## config.mk

```make
export PLATFORM = ihp-sg13g2
export DESIGN_NAME = vga_linebuf_display
export DESIGN_NICKNAME = d
export VERILOG_FILES = /design/src/rtl/vga_linebuf_display.sv
export SDC_FILE = /design/constraint.sdc
export NUM_CORES = 2
export LEC_CHECK = 0
export BUFFER_PORTS_ARGS = -buffer_cell sg13g2_buf_2
export CAP_MARGIN = 20
export CORE_MARGIN = 20
export CORE_UTILIZATION = 23
export CTS_CLUSTER_SIZE = 6
export DETAILED_ROUTE_END_ITERATION = 7
export MAX_ROUTING_LAYER = Metal4
export PLACE_DENSITY_LB_ADDON = 0.15
export SYNTH_ARGS = -nofsm -noshare
export SYNTH_HDL_FRONTEND = slang
export SYNTH_SLANG_ARGS = --single-unit
```

## constraint.sdc

```tcl
create_clock -name clk -period 2 [get_ports clk]
set_clock_uncertainty 0.2 [all_clocks]
set_input_delay 0.3 -clock clk [delete_from_list [all_inputs] [get_ports clk]]
set_output_delay 0.3 -clock clk [all_outputs]
set_load 0.02 [all_outputs]
```

## src/rtl/vga_linebuf_display.sv

```systemverilog
// VGA engine: pixel divider, H/V sync, double-buffered palette-index line buffer, 16x12b palette.
// Outputs settle one clk after pix_en; cmd_ready stays low while a completed line awaits its swap.
module vga_linebuf_display #(
  parameter int   TICK_DIV  = 3,
  parameter int   H_VIS     = 800,
  parameter int   H_FP      = 40,
  parameter int   H_SYNC    = 128,
  parameter int   H_BP      = 88,
  parameter int   V_VIS     = 600,
  parameter int   V_FP      = 1,
  parameter int   V_SYNC    = 4,
  parameter int   V_BP      = 23,
  parameter logic HSYNC_POL = 1'b1,
  parameter logic VSYNC_POL = 1'b1,
  parameter int   BPP       = 1
) (
  input  logic       clk,
  input  logic       rst,
  input  logic [7:0] cmd_data,
  input  logic       cmd_valid,
  output logic       cmd_ready,
  output logic       hsync,
  output logic       vsync,
  output logic [3:0] red,
  output logic [3:0] green,
  output logic [3:0] blue,
  output logic       line_swap
);

  localparam int LINE_BYTES = H_VIS * BPP / 8;
  localparam int H_TOT = H_VIS + H_FP + H_SYNC + H_BP;
  localparam int V_TOT = V_VIS + V_FP + V_SYNC + V_BP;
  localparam int HW    = $clog2(H_TOT + 1);
  localparam int VW    = $clog2(V_TOT + 1);
  localparam int TW    = (TICK_DIV > 1) ? $clog2(TICK_DIV) : 1;
  localparam int AW    = (LINE_BYTES > 1) ? $clog2(LINE_BYTES) : 1;
  localparam int BSH   = $clog2(BPP);

  localparam logic [TW-1:0] T_LAST   = TW'(TICK_DIV - 1);
  localparam logic [HW-1:0] H_LAST   = HW'(H_TOT - 1);
  localparam logic [HW-1:0] H_VIS_C  = HW'(H_VIS);
  localparam logic [HW-1:0] HS_START = HW'(H_VIS + H_FP);
  localparam logic [HW-1:0] HS_END   = HW'(H_VIS + H_FP + H_SYNC);
  localparam logic [VW-1:0] V_LAST   = VW'(V_TOT - 1);
  localparam logic [VW-1:0] V_VIS_C  = VW'(V_VIS);
  localparam logic [VW-1:0] VS_START = VW'(V_VIS + V_FP);
  localparam logic [VW-1:0] VS_END   = VW'(V_VIS + V_FP + V_SYNC);
  localparam logic [AW-1:0] W_LAST   = AW'(LINE_BYTES - 1);

  localparam logic [1:0] S_IDLE   = 2'd0;
  localparam logic [1:0] S_PAL_HI = 2'd1;
  localparam logic [1:0] S_PAL_LO = 2'd2;
  localparam logic [1:0] S_LINE   = 2'd3;

  logic [TW-1:0] tick;
  logic [HW-1:0] hcount;
  logic [VW-1:0] vcount;
  logic          pix_en;
  logic          vis, hs_act, vs_act;
  logic [HW+2:0] bit_pos;
  logic [AW-1:0] rd_addr;

  logic [1:0]    state;
  logic [AW-1:0] wr_ptr;
  logic [3:0]    pal_sel;
  logic [3:0]    pal_r;
  logic          pending, front_valid, bank_sel;
  logic          accept, wr_en;
  logic [11:0]   palette [16];
  logic [7:0]    linebuf [2][LINE_BYTES];

  logic [7:0]    ram_q;
  logic          p1, s1_vis, s1_hs, s1_vs, s1_fv;
  logic [2:0]    s1_off;
  logic [7:0]    shifted;
  logic [3:0]    pix_idx;

  assign pix_en    = (tick == '0);
  assign vis       = (hcount < H_VIS_C) && (vcount < V_VIS_C);
  assign hs_act    = (hcount >= HS_START) && (hcount < HS_END);
  assign vs_act    = (vcount >= VS_START) && (vcount < VS_END);
  assign bit_pos   = {3'b000, hcount} << BSH;
  assign rd_addr   = vis ? AW'(bit_pos[HW+2:3]) : '0;
  assign cmd_ready = !rst && !pending;
  assign accept    = cmd_valid && cmd_ready;
  assign wr_en     = accept && (state == S_LINE);

  always_ff @(posedge clk) begin
    if (rst) begin
      tick   <= '0;
      hcount <= '0;
      vcount <= '0;
    end else begin
      tick <= (tick == T_LAST) ? '0 : tick + 1'b1;
      if (pix_en) begin
        if (hcount == H_LAST) begin
          hcount <= '0;
          vcount <= (vcount == V_LAST) ? '0 : vcount + 1'b1;
        end else begin
          hcount <= hcount + 1'b1;
        end
      end
    end
  end

  // Writes always target the back bank; reads the front bank one pixel ahead of the outputs.
  always_ff @(posedge clk) begin
    if (wr_en) linebuf[~bank_sel][wr_ptr] <= cmd_data;
    if (pix_en) ram_q <= linebuf[bank_sel][rd_addr];
  end

  always_ff @(posedge clk) begin
    if (rst) begin
      state       <= S_IDLE;
      wr_ptr      <= '0;
      pal_sel     <= '0;
      pal_r       <= '0;
      pending     <= 1'b0;
      front_valid <= 1'b0;
      bank_sel    <= 1'b0;
      line_swap   <= 1'b0;
      for (int i = 0; i < 16; i++) palette[i] <= '0;
      palette[0]  <= 12'h208;
      palette[1]  <= 12'hFF0;
    end else begin
      line_swap <= 1'b0;
      if (accept) begin
        case (state)
          S_IDLE: begin
            if (cmd_data[7:4] == 4'h1) begin
              pal_sel <= cmd_data[3:0];
              state   <= S_PAL_HI;
            end else if (cmd_data == 8'h20) begin
              wr_ptr <= '0;
              state  <= S_LINE;
            end
          end
          S_PAL_HI: begin
            pal_r <= cmd_data[3:0];
            state <= S_PAL_LO;
          end
          S_PAL_LO: begin
            palette[pal_sel] <= {pal_r, cmd_data};
            state            <= S_IDLE;
          end
          default: begin
            wr_ptr <= wr_ptr + 1'b1;
            if (wr_ptr == W_LAST) begin
              pending <= 1'b1;
              state   <= S_IDLE;
            end
          end
        endcase
      end
      // pending blocks accept, so a swap never coincides with a line write
      if (pix_en && (hcount == HS_START) && pending) begin
        bank_sel    <= ~bank_sel;
        pending     <= 1'b0;
        front_valid <= 1'b1;
        line_swap   <= 1'b1;
      end
    end
  end

  assign shifted = ram_q << s1_off;

  always_comb begin
    pix_idx = '0;
    pix_idx[BPP-1:0] = shifted[7 -: BPP];
  end

  always_ff @(posedge clk) begin
    if (rst) begin
      p1     <= 1'b0;
      s1_vis <= 1'b0;
      s1_hs  <= 1'b0;
      s1_vs  <= 1'b0;
      s1_fv  <= 1'b0;
      s1_off <= '0;
      hsync  <= !HSYNC_POL;
      vsync  <= !VSYNC_POL;
      red    <= '0;
      green  <= '0;
      blue   <= '0;
    end else begin
      p1 <= pix_en;
      if (pix_en) begin
        s1_vis <= vis;
        s1_hs  <= hs_act;
        s1_vs  <= vs_act;
        s1_fv  <= front_valid;
        s1_off <= bit_pos[2:0];
      end
      if (p1) begin
        hsync <= s1_hs ? HSYNC_POL : !HSYNC_POL;
        vsync <= s1_vs ? VSYNC_POL : !VSYNC_POL;
        {red, green, blue} <= s1_vis ? (s1_fv ? palette[pix_idx] : palette[0]) : 12'h000;
      end
    end
  end

endmodule
```

==> out/summary.log <==
INFO  clock_network  cts_tree=done
INFO  timing         hold_violations=0
INFO  floorplan      floorplan.core_area=0.622mm^2
INFO  timing         setup_repair_after_global_routing_missed_its_margin=yes
INFO  worst_setup_path crit_path_max_fanout=8
INFO  cells_and_area area_growth_from_synthesis_to_layout=33.5%
INFO  placement      gp_congestion=0.561
INFO  floorplan      tap-cell-count=0
INFO  power          power.density_cell_area=461mW/mm^2
INFO  detailed_routing number_of_drc_violations_after_detailed_routing=0
INFO  floorplan      rows=208
INFO  worst_setup_path path_class=register to register
INFO  detailed_routing wire_per_inst=42.1um
INFO  synthesis      synth_top_cell_area_share=57.8%
INFO  floorplan      initial_utilization=23.2%
INFO  status         outcome=finished, violations left
INFO  synthesis      synth-seq-cells=1699
INFO  clock_network  root_buffer=sg13g2_buf_16
INFO  synthesis      synthesis.area=0.144mm^2
INFO  job            max_cap_viol_count=0
INFO  placement      post-place-cells=8409
INFO  clock_network  cts.path.max_buffers=4
INFO  global_route   vias_in_the_first_global_route=57600
INFO  synthesis      ys_warn_count=1
INFO  cells_and_area layout.cells.non_filler=8969
INFO  worst_setup_path timing.critical_path.required=2.13ns
INFO  cells_and_area finalNetCount=8936
INFO  synthesis      synth_cell_type_count=39
INFO  detailed_routing drtPass1Iterations=5
INFO  detailed_routing drt-vias-per-instance=5.81
INFO  status         violations=fanout limit, setup timing
INFO  power          worst_ir_drop_vdd=19.4mV
INFO  global_route   grt_use_total=9.42%
INFO  worst_hold_path min-delay-start=linebuf[1][758]
INFO  synthesis      synth.top_cells.by_area=sg13g2_dfrbpq_1 58%, sg13g2_mux2_1 15%, sg13g2_mux4_1 11%
INFO  timing         clock.fmax=331MHz
INFO  timing         drv_fanout=1
INFO  detailed_routing detail-route-antenna-nets=0
INFO  floorplan      dieHeight=831um
INFO  worst_setup_path worst_r2r_startpoint=vcount[5]
INFO  synthesis      synth-main-ff-cell=sg13g2_dfrbpq_1
INFO  floorplan      num_io_pins=27
INFO  global_route   initial_antenna_violation_count=6
INFO  cells_and_area layout-drive-gt1-share=18.5%
INFO  worst_hold_path holdCritPathClass=register to register
INFO  timing         final-max-slew-violation-count=0
INFO  clock_network  clock-sinks=1699
INFO  worst_setup_path worstSetupEndpointType=register
INFO  power          power.static_leakage=28300nW
INFO  floorplan      die-area=0.691mm^2
INFO  timing         period_minus_slack=3.02ns
INFO  detailed_routing detailroute.via_count=52100
INFO  synthesis      synthesis.area_per_instance=24.3um^2
INFO  timing         worst_pin_slew=0.552ns
INFO  global_route   gr-total-overflow=0
INFO  worst_setup_path crit_start=vcount[5]
INFO  clock_network  insertion_delay=0.46ns
INFO  timing         setup_ws=-1.02ns
INFO  global_route   first_pass_grt_wire_length=524000um
INFO  floorplan      die_width=831um
INFO  clock_network  cts-buffers-inserted=357
INFO  global_route   pin_count_of_the_biggest_net_entering_global_routing=9
INFO  placement      dp.final_hpwl=286000um
INFO  timing         setup_violation_total_in_the_final_timing_report=1474
INFO  clock_network  cts_max_level=6
INFO  synthesis      post-synth-top-count-cell=sg13g2_dfrbpq_1
INFO  worst_setup_path crit_arrival=3.15ns
INFO  timing         timing.max_slew.rel_slack=78.0%
INFO  synthesis      netlist_instances=5932
INFO  synthesis      yosys.area.top_type=sg13g2_dfrbpq_1
INFO  synthesis      synth.cells.most_frequent=1699 x sg13g2_dfrbpq_1, 1184 x sg13g2_mux2_1, 730 x sg13g2_nand2_1
INFO  synthesis      synth-seq-area-share=57.8%
INFO  cells_and_area nFillCells=39600
INFO  worst_setup_path start_kind=register
INFO  detailed_routing detail_route.wirelength=378000um
INFO  detailed_routing drt_iter0_drc=1895
INFO  timing         setup-tns-final=-135.32ns
INFO  clock_network  cts.reportedPaths.clkPinSlew=0.02ns
INFO  timing         layout_worst_path_cycle_share=151%
INFO  placement      place.port_buffers=26
worst max-delay path, cell delays in order, from the launching register on:
cell and delay [ns]:
sg13g2_dfrbpq_2 0.19, sg13g2_nor4_2 0.14, sg13g2_a221oi_1 0.15, sg13g2_buf_2 0.14, sg13g2_nor2_2 0.14, sg13g2_buf_16 0.13
sg13g2_buf_1 0.11, sg13g2_buf_16 0.10, sg13g2_buf_16 0.07, sg13g2_buf_8 0.10, sg13g2_buf_8 0.10, sg13g2_mux4_1 0.15
sg13g2_a22oi_1 0.11, sg13g2_nand2_2 0.11, sg13g2_buf_4 0.10, sg13g2_a221oi_1 0.29, sg13g2_nor2_1 0.16, sg13g2_nor4_2 0.18
sg13g2_buf_2 0.16, sg13g2_nor3_2 0.04
sequential cells by signal, summed over array words and instances (netlist names), 2 cells and up, named ones only:
register  count
pal_sel       4
green         4
blue          4
wr_ptr        7
tick          2
hcount       11
ram_q         8
s1_off        3
vcount       10
linebuf    1600
pal_r         4
palette      24
red           4
state         2
layout by cell type, fill, tap and decap left out, types with 19 or more instances in the layout:
cell	n
sg13g2_nor2_1	103
sg13g2_nor2b_1	27
sg13g2_a21oi_1	52
sg13g2_dfrbpq_1	1691
sg13g2_nand2_1	553
sg13g2_nor2_2	68
sg13g2_buf_8	416
sg13g2_o21ai_1	570
sg13g2_nand4_1	28
sg13g2_buf_4	180
sg13g2_inv_1	23
sg13g2_buf_2	252
sg13g2_nand3_1	26
sg13g2_a221oi_1	36
sg13g2_and2_1	19
sg13g2_nand2_2	205
sg13g2_mux4_1	398
sg13g2_buf_16	488
sg13g2_buf_1	658
sg13g2_a22oi_1	117
sg13g2_mux2_1	1181
sg13g2_tiehi	1699
through the flow:
stage | area, um^2 | utilization (%) | hold slack (ns) | setup WS (ns) | total power [W]
after floorplan | 158000 | - | 0.0458 | -0.0608 | 0.0471
after global placement | 168000 | 27.0 | 0.0576 | -1.42 | 0.0477
after detailed placement | 168000 | 27.0 | 0.0643 | -1.38 | 0.0477
after CTS | 189000 | 30.4 | 0.0632 | -1.09 | 0.0890
after global routing | 192000 | 30.9 | 0.0812 | -1.20 | 0.0907
final | 192000 | 30.9 | 0.0789 | -1.02 | 0.0887
logic make-up (layout without fill, tap and decap cells):
| kind of cell | Yosys count | in the layout | share of synthesized area (%) |
|---|---|---|---|
| flops | 1699 | 1699 | 57.8 |
| buf+inv | 694 | 2029 | 4.95 |
| xor+xnor | 28 | 28 | 0.282 |
| simple gates | 1142 | 1142 | 6.29 |
| other cells | 1 | 1703 | 0.00504 |
| compound gates | 786 | 786 | 5.25 |
| mux | 1582 | 1582 | 25.4 |
final cells by class:
type | instances | area [um^2] | area share [%]
Inverter | 23 | 127 | 0.0661
Multi-Input combinational cell | 3538 | 54700 | 28.5
Tie cell | 1699 | 12300 | 6.41
Timing Repair Buffer | 1607 | 23900 | 12.4
Clock inverter | 2 | 16.3 | 0.00849
Clock buffer | 397 | 17900 | 9.29
Antenna cell | 4 | 21.8 | 0.0113
Sequential cell | 1699 | 83200 | 43.3
power by group:
part | internal, W | total (W) | switching, W
clock | 0.0285 | 0.0413 | 0.0128
combinational | 0.000240 | 0.00127 | 0.00103
sequential | 0.0461 | 0.0461 | 0.0000227
metal layers:
layer | GRT usage [%] | part of all wire, % | wire (um)
Metal2 | 15.5 | 51 | 194000
Metal3 | 12.0 | 47 | 179000
Metal4 | 0.184 | 1.2 | 4510
Metal5 | - | 0 | 0
final timing paths:
check / to / slack, ns / depth (start not counted)
hold / removal: linebuf[1][758] / 0.08 / 2
setup reg to reg: ram_q[1] / -1.02 / 19
setup / recovery: ram_q[1] / -1.02 / 19
hold reg to reg: linebuf[1][758] / 0.08 / 2
what timing repair did:
| action | 4_1_cts | 5_1_grt |
|---|---|---|
| cloned | 0 | 0 |
| hold endpoints to repair | 39 | 0 |
| hold buffers | 10 | 0 |
| pin swaps | 65 | 66 |
| gates resized for setup | 291 | 328 |
| setup buffers | 94 | 87 |
| endpoints found under the setup margin | 1578 | 1545 |
Note: power is estimated with default switching activity, not from simulation.
